This run uses the IHP SG13G2 PDK with a modified .lib file. The gates' delay, capacitance and power values were changed, so the results differ from those of the original IHP SG13G2. The other PDK files (.lef, .gds, wire RC) are unchanged.

`src/rtl/vp_mac_stream_packer.sv`:
```
`default_nettype none
//=============================================================================
// Module      : vp_mac_stream_packer
// Description : Upstream feeder for the temporal variable-precision MAC.
//               Merges one job request, an activation byte stream and a
//               weight byte stream into the MAC's single slave stream.
//               Per job it emits a precision beat (tuser=1), a dequant-scale
//               beat, then cfg_len data beats {act,wgt} with tlast on the
//               final data beat. One job in flight at a time.
// Ports       : clk, rst_n (async, active-low)
//               cfg_*        job request (valid/ready + precision/scale/len/tid)
//               sa_axis_*    activation stream in (8-bit)
//               sw_axis_*    weight stream in (8-bit)
//               mo_axis_*    packed stream out to the MAC (single reg slot)
//               err_cfg      1-cycle pulse when a job request is rejected
// Revision    : 1.0 - initial release
//=============================================================================
module vp_mac_stream_packer #(
    parameter int AXIS_DW = 32,
    parameter int LEN_W   = 16
) (
    input  logic               clk,
    input  logic               rst_n,
    input  logic               cfg_valid,
    output logic               cfg_ready,
    input  logic [3:0]         cfg_precision,
    input  logic [31:0]        cfg_scale,
    input  logic [LEN_W-1:0]   cfg_len,
    input  logic [7:0]         cfg_tid,
    input  logic               sa_axis_tvalid,
    output logic               sa_axis_tready,
    input  logic [7:0]         sa_axis_tdata,
    input  logic               sw_axis_tvalid,
    output logic               sw_axis_tready,
    input  logic [7:0]         sw_axis_tdata,
    output logic               mo_axis_tvalid,
    input  logic               mo_axis_tready,
    output logic [AXIS_DW-1:0] mo_axis_tdata,
    output logic               mo_axis_tlast,
    output logic               mo_axis_tuser,
    output logic [7:0]         mo_axis_tid,
    output logic               err_cfg
);

    localparam logic [1:0] ST_IDLE      = 2'd0;
    localparam logic [1:0] ST_HDR_PREC  = 2'd1;
    localparam logic [1:0] ST_HDR_SCALE = 2'd2;
    localparam logic [1:0] ST_PAIR      = 2'd3;

    logic [1:0]       state;
    logic             alive;      // holds cfg_ready low while in reset
    logic [LEN_W-1:0] count;
    logic [LEN_W-1:0] len;
    logic [3:0]       prec;
    logic [31:0]      scale;
    logic [7:0]       tid;

    logic slot_free;
    logic cfg_fire;
    logic cfg_bad;
    logic pair_fire;
    logic last_pair;

    assign slot_free = !mo_axis_tvalid || mo_axis_tready;
    assign cfg_ready = alive && (state == ST_IDLE);
    assign cfg_fire  = cfg_valid && cfg_ready;
    assign cfg_bad   = (cfg_len == '0) || (cfg_precision > 4'd8);

    // Joint handshake: a pair is consumed only when both bytes are present
    // and the output slot can take the packed beat, so streams never skew.
    assign pair_fire      = (state == ST_PAIR) && sa_axis_tvalid && sw_axis_tvalid && slot_free;
    assign sa_axis_tready = pair_fire;
    assign sw_axis_tready = pair_fire;

    // count runs 0..len-1 and len >= 1, so len-1 never underflows and the
    // full-scale length completes without the counter wrapping.
    assign last_pair = (count == (len - LEN_W'(1)));

    always_ff @(posedge clk or negedge rst_n) begin
        if (!rst_n) begin
            state          <= ST_IDLE;
            alive          <= 1'b0;
            count          <= '0;
            len            <= '0;
            prec           <= '0;
            scale          <= '0;
            tid            <= '0;
            mo_axis_tvalid <= 1'b0;
            mo_axis_tdata  <= '0;
            mo_axis_tlast  <= 1'b0;
            mo_axis_tuser  <= 1'b0;
            mo_axis_tid    <= '0;
            err_cfg        <= 1'b0;
        end else begin
            alive   <= 1'b1;
            err_cfg <= 1'b0;

            // Slot drains on handshake; any load below overrides this.
            if (mo_axis_tvalid && mo_axis_tready) begin
                mo_axis_tvalid <= 1'b0;
            end

            case (state)
                ST_IDLE: begin
                    if (cfg_fire) begin
                        if (cfg_bad) begin
                            err_cfg <= 1'b1;
                        end else begin
                            prec  <= cfg_precision;
                            scale <= cfg_scale;
                            len   <= cfg_len;
                            tid   <= cfg_tid;
                            count <= '0;
                            // Load the precision beat straight from the request
                            // so back-to-back jobs stream without a bubble.
                            if (slot_free) begin
                                mo_axis_tvalid <= 1'b1;
                                mo_axis_tdata  <= AXIS_DW'(cfg_precision);
                                mo_axis_tuser  <= 1'b1;
                                mo_axis_tlast  <= 1'b0;
                                mo_axis_tid    <= cfg_tid;
                                state          <= ST_HDR_SCALE;
                            end else begin
                                state <= ST_HDR_PREC;
                            end
                        end
                    end
                end

                ST_HDR_PREC: begin
                    if (slot_free) begin
                        mo_axis_tvalid <= 1'b1;
                        mo_axis_tdata  <= AXIS_DW'(prec);
                        mo_axis_tuser  <= 1'b1;
                        mo_axis_tlast  <= 1'b0;
                        mo_axis_tid    <= tid;
                        state          <= ST_HDR_SCALE;
                    end
                end

                ST_HDR_SCALE: begin
                    if (slot_free) begin
                        mo_axis_tvalid <= 1'b1;
                        mo_axis_tdata  <= AXIS_DW'(scale);
                        mo_axis_tuser  <= 1'b0;
                        mo_axis_tlast  <= 1'b0;
                        mo_axis_tid    <= tid;
                        state          <= ST_PAIR;
                    end
                end

                ST_PAIR: begin
                    if (pair_fire) begin
                        mo_axis_tvalid <= 1'b1;
                        mo_axis_tdata  <= AXIS_DW'({sa_axis_tdata, sw_axis_tdata});
                        mo_axis_tuser  <= 1'b0;
                        mo_axis_tlast  <= last_pair;
                        mo_axis_tid    <= tid;
                        count          <= count + LEN_W'(1);
                        if (last_pair) begin
                            state <= ST_IDLE;
                        end
                    end
                end

                default: state <= ST_IDLE;
            endcase
        end
    end

endmodule
`default_nettype wire
```
`config.mk`:
```
export PLATFORM = ihp-sg13g2
export DESIGN_NAME = vp_mac_stream_packer
export DESIGN_NICKNAME = d
export VERILOG_FILES = /design/src/rtl/vp_mac_stream_packer.sv
export SDC_FILE = /design/constraint.sdc
export NUM_CORES = 1
export LEC_CHECK = 0
export BUFFER_PORTS_ARGS = -buffer_cell sg13g2_buf_2
export CAP_MARGIN = 40
export CORE_MARGIN = 18
export CORE_UTILIZATION = 50
export CTS_BUF_LIST = sg13g2_buf_2
export CTS_CLUSTER_SIZE = 7
export DETAILED_ROUTE_END_ITERATION = 8
export HOLD_SLACK_MARGIN = 0.1
export LIB_FILES = /design/modified/sg13g2_stdcell_typ_1p20V_25C.lib
export PLACE_DENSITY = 0.75
export SLEW_MARGIN = 25
export SYNTH_ARGS = -nofsm -noshare
export SYNTH_HDL_FRONTEND = slang
export SYNTH_SLANG_ARGS = --single-unit
export TNS_END_PERCENT = 30
```
`constraint.sdc`:
```
create_clock -name clk -period 3.6 [get_ports clk]
set_input_delay 0.54 -clock clk [delete_from_list [all_inputs] [get_ports clk]]
set_output_delay 0.54 -clock clk [all_outputs]
set_load 0.02 [all_outputs]
```
`ihp-sg13g2_excerpts/config.mk`:
```
# Excerpt of ihp-sg13g2/config.mk
# The design's config.mk overrides what is set with ?=.
export DONT_USE_CELLS += \
sg13g2_lgcp_1 \
sg13g2_sighold \
sg13g2_slgcp_1 \
sg13g2_dfrbp_2
export CORE_MARGIN ?= 17.5
export PLACE_DENSITY ?= 0.65
export MIN_ROUTING_LAYER    ?= Metal2
export MAX_ROUTING_LAYER    ?= Metal5
```
`ihp-sg13g2_excerpts/tech.lef`:
```
# Excerpt of ihp-sg13g2/lef/sg13g2_tech.lef
LAYER Metal2
  TYPE ROUTING ;
  DIRECTION VERTICAL ;
  PITCH 0.48 ;
  WIDTH 0.20 ;
END Metal2
LAYER Metal3
  TYPE ROUTING ;
  DIRECTION HORIZONTAL ;
  PITCH 0.42 ;
  WIDTH 0.20 ;
END Metal3
LAYER Metal4
  TYPE ROUTING ;
  DIRECTION VERTICAL ;
  PITCH 0.48 ;
  WIDTH 0.20 ;
END Metal4
LAYER Metal5
  TYPE ROUTING ;
  DIRECTION HORIZONTAL ;
  PITCH 0.42 ;
  WIDTH 0.20 ;
END Metal5
# Excerpt of ihp-sg13g2/lef/sg13g2_stdcell.lef
SITE CoreSite
  CLASS CORE ;
  SIZE 0.48 BY 3.78 ;
END CoreSite
```
`ihp-sg13g2_excerpts/setRC.tcl`:
```
# Excerpt of ihp-sg13g2/setRC.tcl
# kohm/um and pF/um, for estimates until the routed wires are extracted.
set_layer_rc -layer Metal2 -resistance 2.53519E-03 -capacitance 1.69121E-04
set_layer_rc -layer Metal3 -resistance 1.54329E-03 -capacitance 1.82832E-04
set_layer_rc -layer Metal4 -resistance 6.31424E-04 -capacitance 1.66454E-04
set_layer_rc -layer Metal5 -resistance 6.84051E-04 -capacitance 8.57431E-05
set_wire_rc -signal -resistance 2.07259E-03 -capacitance 1.73072E-04
set_wire_rc -clock -resistance 2.48603E-03 -capacitance 1.44812E-04
```
`ihp-sg13g2_excerpts/modified/cells.lib`:
```
/* Modified .lib (not the original IHP SG13G2 values) */
/* Excerpt of the modified library that the flow read. Cells: for some kinds of gate, the type with
   the most instances after synthesis of run 1. It also covers part of the worst setup path after
   synthesis of run 1. Delay tables are given for some arcs of that path, cut to the rows and
   columns near its slews and loads. Further tables are examples, with their first few index points
   only. Other cells, attributes and tables are omitted. */
/* /design/modified/sg13g2_stdcell_typ_1p20V_25C.lib (modified) */
library (sg13g2_stdcell_typ_1p20V_25C) {
  delay_model : table_lookup;
  capacitive_load_unit (1,pf);
  leakage_power_unit : "1pW";
  time_unit : "1ns";
  voltage_unit : "1V";
  input_threshold_pct_fall : 50;
  input_threshold_pct_rise : 50;
  nom_voltage : 1.2;
  output_threshold_pct_fall : 50;
  output_threshold_pct_rise : 50;
  slew_lower_threshold_pct_fall : 20;
  slew_lower_threshold_pct_rise : 20;
  slew_upper_threshold_pct_fall : 80;
  slew_upper_threshold_pct_rise : 80;
  power_lut_template (POWER_7x7ds1) {
    variable_1 : input_transition_time;
    variable_2 : total_output_net_capacitance;
  }
  lu_table_template (TIMING_DELAY_7x7ds1) {
    variable_1 : input_net_transition;
    variable_2 : total_output_net_capacitance;
  }
  power_lut_template (passive_POWER_7x1ds1) {
    variable_1 : input_transition_time;
  }
  cell (sg13g2_a21oi_1) {
    area : 9.072;
    cell_leakage_power : 76.6996;
    pin (Y) {
      direction : "output";
      function : "!((A1*A2)+B1)";
      timing () {
        related_pin : "A1";
        timing_sense : negative_unate;
        timing_type : combinational;
        cell_rise (TIMING_DELAY_7x7ds1) {
          index_1 ("0.0186, 0.0966, 0.174");
          index_2 ("0.001, 0.0234, 0.039");
          values ( \
            "0.0698962, 0.266267, 0.400417", \
            "0.108245, 0.314631, 0.449412", \
            "0.129238, 0.355293, 0.491789" \
          );
        }
      }
    }
    pin (A1) {
      direction : "input";
      capacitance : 0.00295364;
    }
    pin (A2) {
      direction : "input";
      capacitance : 0.0029885;
    }
    pin (B1) {
      direction : "input";
      capacitance : 0.00282072;
    }
  }
  cell (sg13g2_and2_1) {
    area : 9.072;
    cell_leakage_power : 118.345;
    pin (X) {
      direction : "output";
      function : "(A*B)";
      timing () {
        related_pin : "A";
        timing_sense : positive_unate;
        timing_type : combinational;
        cell_rise (TIMING_DELAY_7x7ds1) {
          index_1 ("0.0186, 0.0966, 0.174");
          index_2 ("0.001, 0.0234");
          values ( \
            "0.0709383, 0.144538", \
            "0.105381, 0.180022", \
            "0.127984, 0.203509" \
          );
        }
      }
    }
    pin (A) {
      direction : "input";
      capacitance : 0.00211032;
    }
    pin (B) {
      direction : "input";
      capacitance : 0.00210498;
    }
  }
  cell (sg13g2_buf_1) {
    area : 7.2576;
    cell_leakage_power : 97.079;
    pin (X) {
      direction : "output";
      function : "A";
    }
    pin (A) {
      direction : "input";
      capacitance : 0.00201442;
    }
  }
  cell (sg13g2_buf_8) {
    area : 23.5872;
    pin (X) {
      direction : "output";
      function : "A";
      timing () {
        related_pin : "A";
        timing_sense : positive_unate;
        timing_type : combinational;
        cell_rise (TIMING_DELAY_7x7ds1) {
          index_1 ("0.0966, 0.174");
          index_2 ("0.001, 0.1872");
          values ( \
            "0.0852474, 0.152602", \
            "0.107631, 0.176773" \
          );
        }
      }
    }
    pin (A) {
      direction : "input";
      capacitance : 0.00762354;
    }
  }
  cell (sg13g2_dfrbpq_1) {
    area : 48.9888;
    cell_leakage_power : 280.784;
    pin (Q) {
      direction : "output";
      function : "IQ";
      timing () {
        related_pin : "CLK";
        timing_sense : non_unate;
        timing_type : rising_edge;
        cell_rise (TIMING_DELAY_7x7ds1) {
          index_1 ("0.0186, 0.0966, 0.174");
          index_2 ("0.001, 0.0234, 0.039");
          values ( \
            "0.167254, 0.237065, 0.283413", \
            "0.207455, 0.277881, 0.324353", \
            "0.234921, 0.305218, 0.351678" \
          );
        }
      }
    }
    pin (CLK) {
      direction : "input";
      capacitance : 0.00180029;
      internal_power () {
        rise_power (passive_POWER_7x1ds1) {
          index_1 ("0.0186, 0.0966");
          values ( \
            "0.0100526, 0.00970106" \
          );
        }
      }
    }
    pin (D) {
      direction : "input";
      capacitance : 0.000922753;
    }
    pin (RESET_B) {
      direction : "input";
      capacitance : 0.00330633;
    }
    ff (IQ,IQN) {
      clear : "RESET_B'";
      clocked_on : "CLK";
      next_state : "D";
    }
  }
  cell (sg13g2_inv_1) {
    area : 5.4432;
    cell_leakage_power : 28.9815;
    pin (Y) {
      direction : "output";
      function : "!(A)";
      timing () {
        related_pin : "A";
        timing_sense : negative_unate;
        timing_type : combinational;
        cell_rise (TIMING_DELAY_7x7ds1) {
          index_1 ("0.0186, 0.0966");
          index_2 ("0.001, 0.0234, 0.039");
          values ( \
            "0.0189195, 0.0781051, 0.117886", \
            "0.0366467, 0.117189, 0.158555" \
          );
        }
      }
    }
    pin (A) {
      direction : "input";
      capacitance : 0.00192119;
    }
  }
  cell (sg13g2_mux2_1) {
    area : 18.144;
    cell_leakage_power : 248.802;
    pin (X) {
      direction : "output";
      function : "(!S*A0)+(S*A1)";
      timing () {
        related_pin : "A0";
        timing_sense : positive_unate;
        timing_type : combinational;
        cell_rise (TIMING_DELAY_7x7ds1) {
          index_1 ("0.0186, 0.0966, 0.174");
          index_2 ("0.001, 0.0234, 0.039");
          values ( \
            "0.116644, 0.220909, 0.286447", \
            "0.169077, 0.273834, 0.339514", \
            "0.204757, 0.310833, 0.376725" \
          );
        }
      }
      internal_power () {
        related_pin : "S";
        rise_power (POWER_7x7ds1) {
          index_1 ("0.0186, 0.0966, 0.174");
          index_2 ("0.001, 0.0234, 0.039");
          values ( \
            "0.00671681, 0.00699845, 0.0070188", \
            "0.00664922, 0.00691658, 0.0069598", \
            "0.00662613, 0.0068411, 0.00688668" \
          );
        }
      }
    }
    pin (A0) {
      direction : "input";
      capacitance : 0.00233566;
    }
    pin (A1) {
      direction : "input";
      capacitance : 0.00242307;
    }
    pin (S) {
      direction : "input";
      capacitance : 0.00424226;
    }
  }
  cell (sg13g2_nand2_1) {
    area : 7.2576;
    cell_leakage_power : 53.6221;
    pin (Y) {
      direction : "output";
      function : "!(A*B)";
      timing () {
        related_pin : "B";
        timing_sense : negative_unate;
        timing_type : combinational;
        cell_fall (TIMING_DELAY_7x7ds1) {
          index_1 ("0.0186, 0.0966");
          index_2 ("0.001, 0.0234");
          values ( \
            "0.0567987, 0.207644", \
            "0.0967049, 0.267397" \
          );
        }
      }
      internal_power () {
        related_pin : "B";
        rise_power (POWER_7x7ds1) {
          index_1 ("0.0186, 0.0966");
          index_2 ("0.001, 0.0234, 0.039");
          values ( \
            "0.00182224, 0.00196007, 0.00193701", \
            "0.00167973, 0.0018329, 0.00183776" \
          );
        }
      }
    }
    pin (A) {
      direction : "input";
      capacitance : 0.00268391;
    }
    pin (B) {
      direction : "input";
      capacitance : 0.00276965;
    }
  }
  cell (sg13g2_nor2_1) {
    area : 7.2576;
    cell_leakage_power : 58.0465;
    pin (Y) {
      direction : "output";
      function : "!(A+B)";
    }
    pin (A) {
      direction : "input";
      capacitance : 0.00304068;
    }
    pin (B) {
      direction : "input";
      capacitance : 0.00291906;
    }
  }
  cell (sg13g2_nor4_1) {
    area : 10.8864;
    pin (Y) {
      direction : "output";
      function : "!(A+B+C+D)";
      timing () {
        related_pin : "A";
        timing_sense : negative_unate;
        timing_type : combinational;
        cell_rise (TIMING_DELAY_7x7ds1) {
          index_1 ("0.0186, 0.0966");
          index_2 ("0.001, 0.0234");
          values ( \
            "0.121664, 0.401732", \
            "0.148219, 0.429107" \
          );
        }
      }
    }
    pin (A) {
      direction : "input";
      capacitance : 0.00298675;
    }
    pin (B) {
      direction : "input";
      capacitance : 0.003003;
    }
    pin (C) {
      direction : "input";
      capacitance : 0.00297233;
    }
    pin (D) {
      direction : "input";
      capacitance : 0.00283259;
    }
  }
  cell (sg13g2_o21ai_1) {
    area : 9.072;
    cell_leakage_power : 124.107;
    pin (Y) {
      direction : "output";
      function : "!((A1+A2)*B1)";
      timing () {
        related_pin : "A2";
        timing_sense : negative_unate;
        timing_type : combinational;
        cell_rise (TIMING_DELAY_7x7ds1) {
          index_1 ("0.0966, 0.174");
          index_2 ("0.001, 0.0234");
          values ( \
            "0.0843815, 0.241912", \
            "0.1042, 0.275323" \
          );
        }
      }
    }
    pin (A1) {
      direction : "input";
      capacitance : 0.00286582;
    }
    pin (A2) {
      direction : "input";
      capacitance : 0.00283951;
    }
    pin (B1) {
      direction : "input";
      capacitance : 0.00272819;
    }
  }
  cell (sg13g2_tiehi) {
    area : 7.2576;
    cell_leakage_power : 41.2269;
    pin (L_HI) {
      direction : "output";
      function : "1";
    }
  }
  cell (sg13g2_xnor2_1) {
    area : 14.5152;
    cell_leakage_power : 118.808;
    pin (Y) {
      direction : "output";
      function : "!(A^B)";
      timing () {
        related_pin : "A";
        timing_sense : non_unate;
        timing_type : combinational;
        cell_rise (TIMING_DELAY_7x7ds1) {
          index_1 ("0.0186, 0.0966");
          index_2 ("0.001, 0.0234, 0.039");
          values ( \
            "0.0549401, 0.188279, 0.27911", \
            "0.0827572, 0.220769, 0.311968" \
          );
        }
      }
    }
    pin (A) {
      direction : "input";
      capacitance : 0.00500339;
    }
    pin (B) {
      direction : "input";
      capacitance : 0.0045286;
    }
  }
}
```
The following results are with the modified .lib, not the original.
; Use of the excerpt's cells after synthesis of run 1
[synth_cells_by_type]
columns = cell, count, total_area_um2
row1 = dfrbpq_1, 123, 6025.6
row2 = mux2_1, 83, 1506.0
row3 = nand2_1, 68, 493.5
row4 = o21ai_1, 46, 417.3
row5 = buf_1, 29, 210.5
row6 = a21oi_1, 20, 181.4
row7 = nor2_1, 20, 145.2
row8 = inv_1, 11, 59.9
row9 = nor4_1, 10, 108.9
row10 = xnor2_1, 9, 130.6
row11 = and2_1, 8, 72.6
row12 = buf_8, 3, 70.8
row13 = tiehi, 1, 7.3
row14 = types not in the excerpt (19), 88, 1191.5
row15 = total, 519, 10621.0

; Worst setup path after synthesis of run 1, arc by arc
; Ideal clock, no wire load.
[synth_path_start]
path_type = input to register
port_arrival_ns = 0.5400
[synth_arcs]
columns = cell, arc, edges, in_slew_ns, load_cap_pF, arc_delay_ns, t_out_ns
row1 = nor4_1, A -> Y, fall -> rise, 0.0000, 0.0029, 0.1391, 0.6791
row2 = nand4_1, D -> Y, rise -> fall, 0.1169, 0.0057, 0.2458, 0.9249
row3 = nand4_1, C -> Y, fall -> rise, 0.1813, 0.0024, 0.1455, 1.0704
row4 = buf_2, A -> X, rise -> rise, 0.1024, 0.0247, 0.1203, 1.1908
row5 = nand2b_1, B -> Y, rise -> fall, 0.0576, 0.0086, 0.1356, 1.3264
row6 = o21ai_1, A2 -> Y, fall -> rise, 0.1076, 0.0078, 0.1353, 1.4616
row7 = buf_8, A -> X, rise -> rise, 0.1173, 0.0125, 0.0954, 1.5570
row8 = buf_2, A -> X, rise -> rise, 0.0225, 0.0390, 0.1057, 1.6627
row9 = buf_2, A -> X, rise -> rise, 0.0809, 0.0292, 0.1180, 1.7807
row10 = nand2_1, B -> Y, rise -> fall, 0.0647, 0.0026, 0.0924, 1.8731
row11 = o21ai_1, B1 -> Y, fall -> rise, 0.0719, 0.0009, 0.0404, 1.9136
[synth_path_end]
t_arrival_ns = 1.9136
required_time_ns = 3.4654
path_slack_ns = 1.5518

The following results are with the modified .lib, not the original.
==> flow_metrics.tcl, run 1 <==
set metrics [dict create \
    outcome "finished, violations left" \
    violations "fanout limit" \
    gr-total-overflow 0 \
    ctsResizeCount 0 \
    cts_buffer_depth 3 \
    relSlewSlack_pct 80.6 \
    hold_violations 0 \
    synthToLayoutAreaGrowth_pct 14.8 \
    synth-seq-cells 123 \
    setup_violations 0 \
    drv_fanout 1 \
    syn_nets 601 \
    htreeDepth 5 \
    die_w_um 182 \
    synth_area_leaders "dfrbpq_1, mux2_1, nand2_1" \
    cp_data_arrival_time_ns 2.57 \
    synth_ff_type "dfrbpq_1" \
    fill_cells 1082 \
    ir_worst_vdd_v 0.00288 \
    slowest_delay_ns 0.34 \
    drc 0 \
    synth_top_area_share_pct 56.7 \
    antenna_found_initial 0 \
    rows 38 \
    final_nets 796 \
    period_share_pct 65.3 \
    ys_top_cells_by_count "dfrbpq_1, mux2_1, nand2_1, o21ai_1, buf_1" \
    wl_um 20600 \
    wl_metal3_um 9170 \
    seqCellArea_um2 6030 \
    final.setup.tns_ns 0 \
    p_leak_nw 441 \
    dp_cells 663 \
    vias_per_cell 6.13 \
    wl_per_cell_um 28.7 \
    tightest_slew_ns 0.486 \
    initial_utilization_pct 50.8 \
    required_ns 3.82 \
    fin_skew_ns 0.0188 \
    metal4_length_um 567 \
    postCtsSetupBuffers 0 \
    synth-seq-area-share_pct 56.7 \
    drive_gt1_share_pct 25.8 \
    antenna_left 0 \
    endpoint_kind "register" \
    synth_most_common_cell "dfrbpq_1" \
    hpwl_um 15800 \
    ys.warnings.count 1 \
    critPathKind "in -> reg" \
    cts.hold.buffers_added 0 \
    hp-start "count[7]" \
    drt-initial-drc-count 269 \
    cts.sinks 123 \
    rsz0062_at_grt "no" \
    place.gp.congestion 0.542 \
    r2r_start "len[1]" \
    crit_path_top_delay_cell "nand4_1" \
    grt_usage_pct 8.33 \
    maxCapViolations 0 \
    timing.hold.ws_ns 0.299 \
    crit_cells 10 \
    cts_buffers 49 \
    grt_max_degree 17 \
    clock.fmax_ghz 0.425 \
    path_buf_inv 6 \
    clk_latency_ns 0.36 \
    die_h_um 182 \
    grt_pass1_wl_um 31700 \
    syn_avg_cell_area_um2 20.5 \
    dr_total_vias 4394 \
    critPathLaunch "cfg_len[2]" \
    clk_pin_slew_ns 0.03 \
    min_path_type "reg -> reg" \
    drtPass1Iterations 4 \
    worst_setup_path_start_kind "input pin" \
    pwr_density_cell_nw_per_um2 258 \
    multiInputGateArea_um2 4040 \
    wirelength_metal2_um 10800 \
    path_cells "buf_2 > nor4_1 > nand4_1 > nand4_1 > buf_1 > buf_1 > buf_1 > buf_1 > buf_1 > mux2_1" \
    min_period_ns 2.35 \
    numPortBuffers 128 \
    crit_top_cell "buf_1" \
    yosysTopAreaCell "dfrbpq_1" \
    ys_types 32 \
    coreArea_um2 20900 \
    die-area_um2 33000 \
    reg2regPathDepth 7 \
    grt_pass1_vias 4714 \
    antennaDiodeCount 0 \
    fin_cells 717 \
    tapcell.inserted 0 \
    syn_inst 519 \
    syn_area_um2 10600 \
    tritoncts "done" \
    crit_family "buffers and inverters" \
    holdPathStages 1 \
    clockRootBuffer "buf_2" \
    slew_viol_final 0 \
    io_pins 129 \
    path_max_fanout 7 \
]
-- layer usage --
| metal | track usage, % | share of wire [%] | vias to the layer above |
|---|---|---|---|
| Metal5 | 0 | 0.26 | - |
| Metal4 | 0.232 | 2.8 | 4 |
| Metal3 | 13.2 | 45 | 80 |
| Metal2 | 20.7 | 52 | 2013 |
| Metal1 | - | - | 2297 |
-- final cells by class --
type | count | area share, %
Tie cell | 1 | 0.0595
Sequential cell | 123 | 49.4
Timing Repair Buffer | 186 | 13.0
Inverter | 12 | 0.551
Clock inverter | 5 | 0.223
Clock buffer | 49 | 3.65
Multi-Input combinational cell | 341 | 33.1
-- registers in the layout, indices dropped and copies added (netlist names) --
signal / cells
prec: 4
err_cfg: 1
scale: 32
mo_axis_tvalid: 1
len: 16
mo_axis_tlast: 1
alive: 1
mo_axis_tuser: 1
state: 2
mo_axis_tid: 8
tid: 8
count: 16
mo_axis_tdata: 32
-- layout by cell type, fill, tap and decap left out --
cell type,netlist,final
nand2_1,68,68
and2_1,8,8
and3_1,5,5
inv_2,1,1
buf_2,6,178
buf_1,29,57
and4_1,1,1
xor2_1,5,5
dfrbpq_1,123,123
mux4_1,4,4
a221oi_1,2,2
mux2_2,2,2
a22oi_1,14,14
nor3_1,5,5
xnor2_1,9,9
a21oi_1,20,20
nor2_1,20,20
nand4_1,7,7
mux2_1,83,83
nor3_2,4,4
inv_1,11,16
a21o_1,2,2
nor2b_1,5,5
o21ai_1,46,46
nand3_1,14,14
nand2b_1,5,5
nor4_1,10,10
nand3b_1,2,2
tiehi,1,1
-- metrics by stage --
| step | power, mW | setup slack (ns) | utilization, % | cell area (um^2) |
|---|---|---|---|---|
| 4_1_cts | 3.15 | 1.25 | 58.4 | 12200 |
| 5_1_grt | 3.30 | 1.09 | 58.4 | 12200 |
| 3_3_place_gp | 2.64 | 0.925 | 56.1 | 11700 |
| 6_report | 3.14 | 1.25 | 58.4 | 12200 |
| 2_1_floorplan | 2.43 | 1.55 | - | 10600 |
| 3_5_place_dp | 2.66 | 0.882 | 56.1 | 11700 |
-- final timing paths --
| path | end | slack (ns) |
|---|---|---|
| max | scale[25] | 1.25 |
| min | count[7] | 0.30 |
| max reg2reg | mo_axis_tlast | 1.45 |
| min reg2reg | count[7] | 0.30 |
| max in group asynchronous | mo_axis_tdata[22] | 2.41 |
| min in group asynchronous | tid[2] | 0.38 |
-- report_power, final --
group | internal (mW) | total [mW] | switching (mW)
clock network | 0.205 | 0.500 | 0.294
logic | 0.234 | 0.630 | 0.395
registers | 1.93 | 2.01 | 0.0804
total | 2.37 | 3.14 | 0.770
-- cell families (layout without fill, tap and decap cells) --
logic type	after synthesis	count (layout)	synth area share, %
other cells	1	1	0.0683
flops	123	123	56.7
compound gates	84	84	7.58
mux	89	89	16.0
buf+inv	54	252	5.21
xor+xnor	14	14	1.91
simple gates	154	154	12.5
(Power assumes the default switching activity.)
==> run 2: changes to the inputs <==
==> constraint.sdc (replaced) <==
create_clock -name clk -period 2.4 [get_ports clk]
set_input_delay 0.36 -clock clk [delete_from_list [all_inputs] [get_ports clk]]
set_output_delay 0.36 -clock clk [all_outputs]
set_load 0.02 [all_outputs]
The following results are with the modified .lib, not the original.
==> run 2 against run 1 <==
- the flow still finishes with violations (fanout limit)
- sequential power increased by 50%
- register-to-register slack got worse by 1.0 ns
- die area unchanged
- routed wire length increased by 2.3%
- global-route usage increased by 0.24 points
- design area increased by 1.1%
- combinational power increased by 60%
- critical endpoint is now mo_axis_tlast
- highest routed layer is now Metal4
==> flow_metrics.tcl, run 2 (synthesis gave the netlist of run 1 again) <==
set metrics [dict create \
    fin_cells 727 \
    final.setup.tns_ns 0 \
    rows 38 \
    ctsResizeCount 0 \
    crit_family "simple AND/OR/NAND/NOR gates" \
    rsz0062_at_grt "no" \
    setup_violations 0 \
    antenna_found_initial 0 \
    drc 0 \
    drive_gt1_share_pct 26.7 \
    cts.sinks 123 \
    min_period_ns 1.97 \
    period_share_pct 82.2 \
    grt_usage_pct 8.57 \
    drv_fanout 1 \
    wl_per_cell_um 28.9 \
    drt-initial-drc-count 310 \
    min_path_type "in -> async" \
    clock.fmax_ghz 0.507 \
    grt_pass1_wl_um 32600 \
    io_pins 129 \
    clk_latency_ns 0.36 \
    dp_slack_ns 0.263 \
    die-area_um2 33000 \
    pwr_density_cell_nw_per_um2 387 \
    tapcell.inserted 0 \
    required_ns 2.63 \
    wl_um 21000 \
    maxCapViolations 0 \
    die_h_um 182 \
    clockRootBuffer "buf_2" \
    layout_common_cells "buf_2, dfrbpq_1, mux2_1, nand2_1, buf_1" \
    worst_slack_ns 0.426 \
    crit_path_top_delay_cell "nor4_1" \
    ir_worst_vdd_v 0.00932 \
    outcome "finished, violations left" \
    grt_pass1_vias 4739 \
    postCtsSetupBuffers 0 \
    seqCellArea_um2 6030 \
    path_cells "nor4_1 > nand3_1 > mux2_1 > o21ai_1 > nand4_1 > nor3_2 > a21o_1" \
    worst_setup_path_start_kind "register" \
    numPortBuffers 128 \
    critPathKind "reg -> reg" \
    die_w_um 182 \
    tritoncts "done" \
    p_leak_nw 434 \
    dr_total_vias 4445 \
    tightest_slew_ns 0.395 \
    fin_skew_ns 0.0159 \
    wl_metal3_um 9160 \
    path_max_fanout 5 \
    fill_cells 1097 \
    initial_utilization_pct 50.8 \
    slowest_delay_ns 0.33 \
    clk_pin_slew_ns 0.04 \
    crit_cells 7 \
    place.gp.congestion 0.539 \
    hold_violations 0 \
    wirelength_metal2_um 11300 \
    gr-total-overflow 0 \
    dp_cells 673 \
    violations "fanout limit" \
    relSlewSlack_pct 84.3 \
    cp_data_arrival_time_ns 2.21 \
    hpwl_um 16400 \
    htreeDepth 5 \
    path_buf_inv 0 \
    vias_per_cell 6.11 \
    reg2regPathDepth 7 \
    metal4_length_um 590 \
    endpoint_kind "register" \
    drtPass1Iterations 4 \
    grt_max_degree 17 \
    slew_viol_final 0 \
    coreArea_um2 20900 \
    multiInputGateArea_um2 4040 \
    final_nets 806 \
    cts_buffer_depth 3 \
    antennaDiodeCount 0 \
    largestRegisters "mo_axis_tdata (32), scale (32)" \
    final_common_cell "buf_2" \
    cts_buffers 49 \
    cts.hold.buffers_added 0 \
    antenna_left 0 \
    synthToLayoutAreaGrowth_pct 16.1 \
]
[run 2: cell types whose count changed in the layout (fill, tap and decap cells not counted)]
cell and delta:
buf_2 +5, buf_8 +3, buf_1 +1, buf_4 +1
[run 2: area by class of cell]
class                   count  area share, %
repair buffers            196           14.0
tie cells                   1         0.0589
clock inverters             5          0.221
clock buffers              49           3.61
inverters                  12          0.545
multi-input cells         341           32.7
flip-flops and latches    123           48.9
[run 2: routing by layer]
metal / GRT usage, % / part of all wire (%)
Metal2: 21.7 / 54
Metal3: 13.2 / 44
Metal4: 0.341 / 2.8
Metal5: 0 / 0
[run 2: final timing paths]
| kind | from | slack (ns) | endpoint |
|---|---|---|---|
| min in group clk | cfg_valid | 0.21 | err_cfg |
| setup reg to reg | len[3] | 0.43 | mo_axis_tlast |
| hold / removal | rst_n | 0.20 | mo_axis_tid[2] |
| setup / recovery | len[3] | 0.43 | mo_axis_tlast |
| hold reg to reg | count[7] | 0.31 | count[7] |
| max in group asynchronous | rst_n | 1.53 | len[1] |
[run 2: metrics by stage]
step	power [mW]	util [%]	hold slack [ns]	cell area (um^2)
2_1_floorplan	3.65	-	0.273	10600
3_3_place_gp	4.01	56.8	0.298	11900
3_5_place_dp	4.06	56.8	0.299	11900
4_1_cts	4.78	59.0	0.179	12300
5_1_grt	5.01	59.0	0.142	12300
6_report	4.77	59.0	0.195	12300
[run 2: power breakdown]
group / internal, mW / switching, mW
clock: 0.307 / 0.433
combinational: 0.393 / 0.618
sequential: 2.90 / 0.120
total: 3.60 / 1.17
[run 2: worst reg2reg max path: cells and delay by family, from the launching register on]
family | cells | stage delay, ns
mux | 1 | 0.27
simple gates | 4 | 1.04
flops | 1 | 0.24
compound gates | 2 | 0.31
==> run 3: changes to the inputs <==
==> constraint.sdc (replaced) <==
create_clock -name clk -period 1.89 [get_ports clk]
set_input_delay 0.2835 -clock clk [delete_from_list [all_inputs] [get_ports clk]]
set_output_delay 0.2835 -clock clk [all_outputs]
set_load 0.02 [all_outputs]
The following results are with the modified .lib, not the original.
==> run 3 against run 2 <==
- the flow still finishes with violations (fanout limit)
- clock skew is 0.0034 ns higher
- via count is 2.0% higher
- final cell count is 2.1% higher
- worst setup slack lost 0.28 ns
- global-route usage hardly changed
- critical endpoint unchanged
- highest routed layer unchanged
- largest cell class unchanged
==> flow_metrics.tcl, run 3 (synthesis gave the netlist of run 1 again) <==
set metrics [dict create \
    outcome "finished, violations left" \
    violations "fanout limit" \
    io_pins 129 \
    die_h_um 182 \
    drt-initial-drc-count 298 \
    cts_buffers 49 \
    dr_total_vias 4532 \
    p_leak_nw 434 \
    numPortBuffers 128 \
    hold_violations 0 \
    endpoint_kind "register" \
    period_share_pct 92.0 \
    initial_utilization_pct 50.8 \
    grt.metal2_usage_pct 21.8 \
    cts.sinks 123 \
    dp_slack_ns -0.191 \
    tightest_slew_ns 0.329 \
    min_period_ns 1.74 \
    antenna_found_initial 0 \
    final_nets 821 \
    slew_viol_final 0 \
    worst_slack_ns 0.151 \
    largestRegisters "mo_axis_tdata (32), scale (32)" \
    post_dp_cell_area_um2 12000 \
    grt_usage_pct 8.60 \
    clock.fmax_ghz 0.575 \
    cts_buffer_depth 3 \
    die_w_um 182 \
    busiest_layer "Metal2" \
    fill_cells 1057 \
    min_path_type "in -> reg" \
    antennaDiodeCount 0 \
    antenna_left 0 \
    setup_violations 0 \
    fin_skew_ns 0.0193 \
    final_common_cell "buf_2" \
    rsz0062_at_grt "yes" \
    ir_worst_vdd_v 0.00745 \
    coreArea_um2 20900 \
    hpwl_um 16300 \
    seqCellArea_um2 6030 \
    clk_latency_ns 0.37 \
    drc 0 \
    place.gp.congestion 0.545 \
    maxCapViolations 0 \
    path_max_fanout 7 \
    vias_per_cell 6.11 \
    wl_per_cell_um 28.2 \
    required_ns 2.11 \
    wl_um 21000 \
    grt_pass1_wl_um 32800 \
    rows 38 \
    critPathKind "reg -> reg" \
    fin_area_um2 12500 \
    cp_data_arrival_time_ns 1.96 \
    clockRootBuffer "buf_2" \
    grt_pass1_vias 4788 \
    pwr_density_cell_nw_per_um2 487 \
    grtUsagemetal3_pct 13.2 \
    worst_setup_path_start_kind "register" \
    die-area_um2 33000 \
    gr-total-overflow 0 \
    clk_pin_slew_ns 0.03 \
    tritoncts "done" \
    drv_fanout 1 \
    drive_gt1_share_pct 27.8 \
    grt_max_degree 17 \
    tapcell.inserted 0 \
    layout_common_cells "buf_2, dfrbpq_1, mux2_1, nand2_1, buf_1" \
    grt_use_metal4_pct 0.504 \
    synthToLayoutAreaGrowth_pct 17.7 \
    drtPass1Iterations 4 \
    htreeDepth 5 \
    relSlewSlack_pct 86.9 \
    multiInputGateArea_um2 4040 \
]
-- run 3: repair_timing --
item | CTS | global route
hold buffers | 0 | 1
endpoints found under the hold margin | 0 | 1
setup buffers | 0 | 2
resized for setup | 1 | 3
pin swaps | 0 | 4
endpoints found under the setup margin | 2 | 6
-- run 3: final cells by class --
| class | instances | area share [%] |
|---|---|---|
| inverters | 12 | 0.537 |
| repair buffers | 211 | 15.1 |
| flip-flops and latches | 123 | 48.2 |
| multi-input cells | 341 | 32.3 |
| clock buffers | 49 | 3.56 |
| clock inverters | 5 | 0.218 |
| tie cells | 1 | 0.0581 |
-- run 3: metal layers --
metal   up-vias  wire, um
Metal1     2350         -
Metal2     2085     11100
Metal3       97      9080
Metal4        0       788
Metal5        -         0
-- run 3: path summary, 6_finish.rpt --
| path | to | startpoint | depth (start not counted) | slack [ns] |
|---|---|---|---|---|
| worst max-delay path | mo_axis_tlast | len[0] | 9 | 0.15 |
| worst min-delay path | scale[22] | cfg_scale[22] | 2 | 0.15 |
| worst max register to register | mo_axis_tlast | len[0] | 9 | 0.15 |
| worst min register to register | count[7] | count[7] | 1 | 0.31 |
| max in group asynchronous | mo_axis_tdata[4] | rst_n | 4 | 1.17 |
| min in group asynchronous | tid[0] | rst_n | 1 | 0.16 |
-- run 3: worst max-delay path, stage by stage, from the launching register on --
cell,delay (ns)
dfrbpq_1,0.25
nor3_2,0.13
buf_1,0.14
nand3_1,0.17
mux2_1,0.23
o21ai_1,0.16
nand4_1,0.20
buf_1,0.10
nor3_2,0.09
a21o_1,0.13
-- run 3: stage by stage --
step	hold slack (ns)	instances	power [mW]	utilization (%)	TNS (ns)
global placement	0.285	685	5.13	57.4	-5.00
floorplan	0.273	519	4.63	-	0
CTS	0.108	739	6.11	59.6	0
finish	0.154	742	6.08	59.8	0
detailed placement	0.297	685	5.18	57.4	-12.41
global route	0.103	742	6.41	59.8	-0.00897
-- run 3: where the power goes --
part / internal (mW) / switching (mW)
Combinational: 0.532 / 0.784
Clock: 0.391 / 0.550
Sequential: 3.68 / 0.148
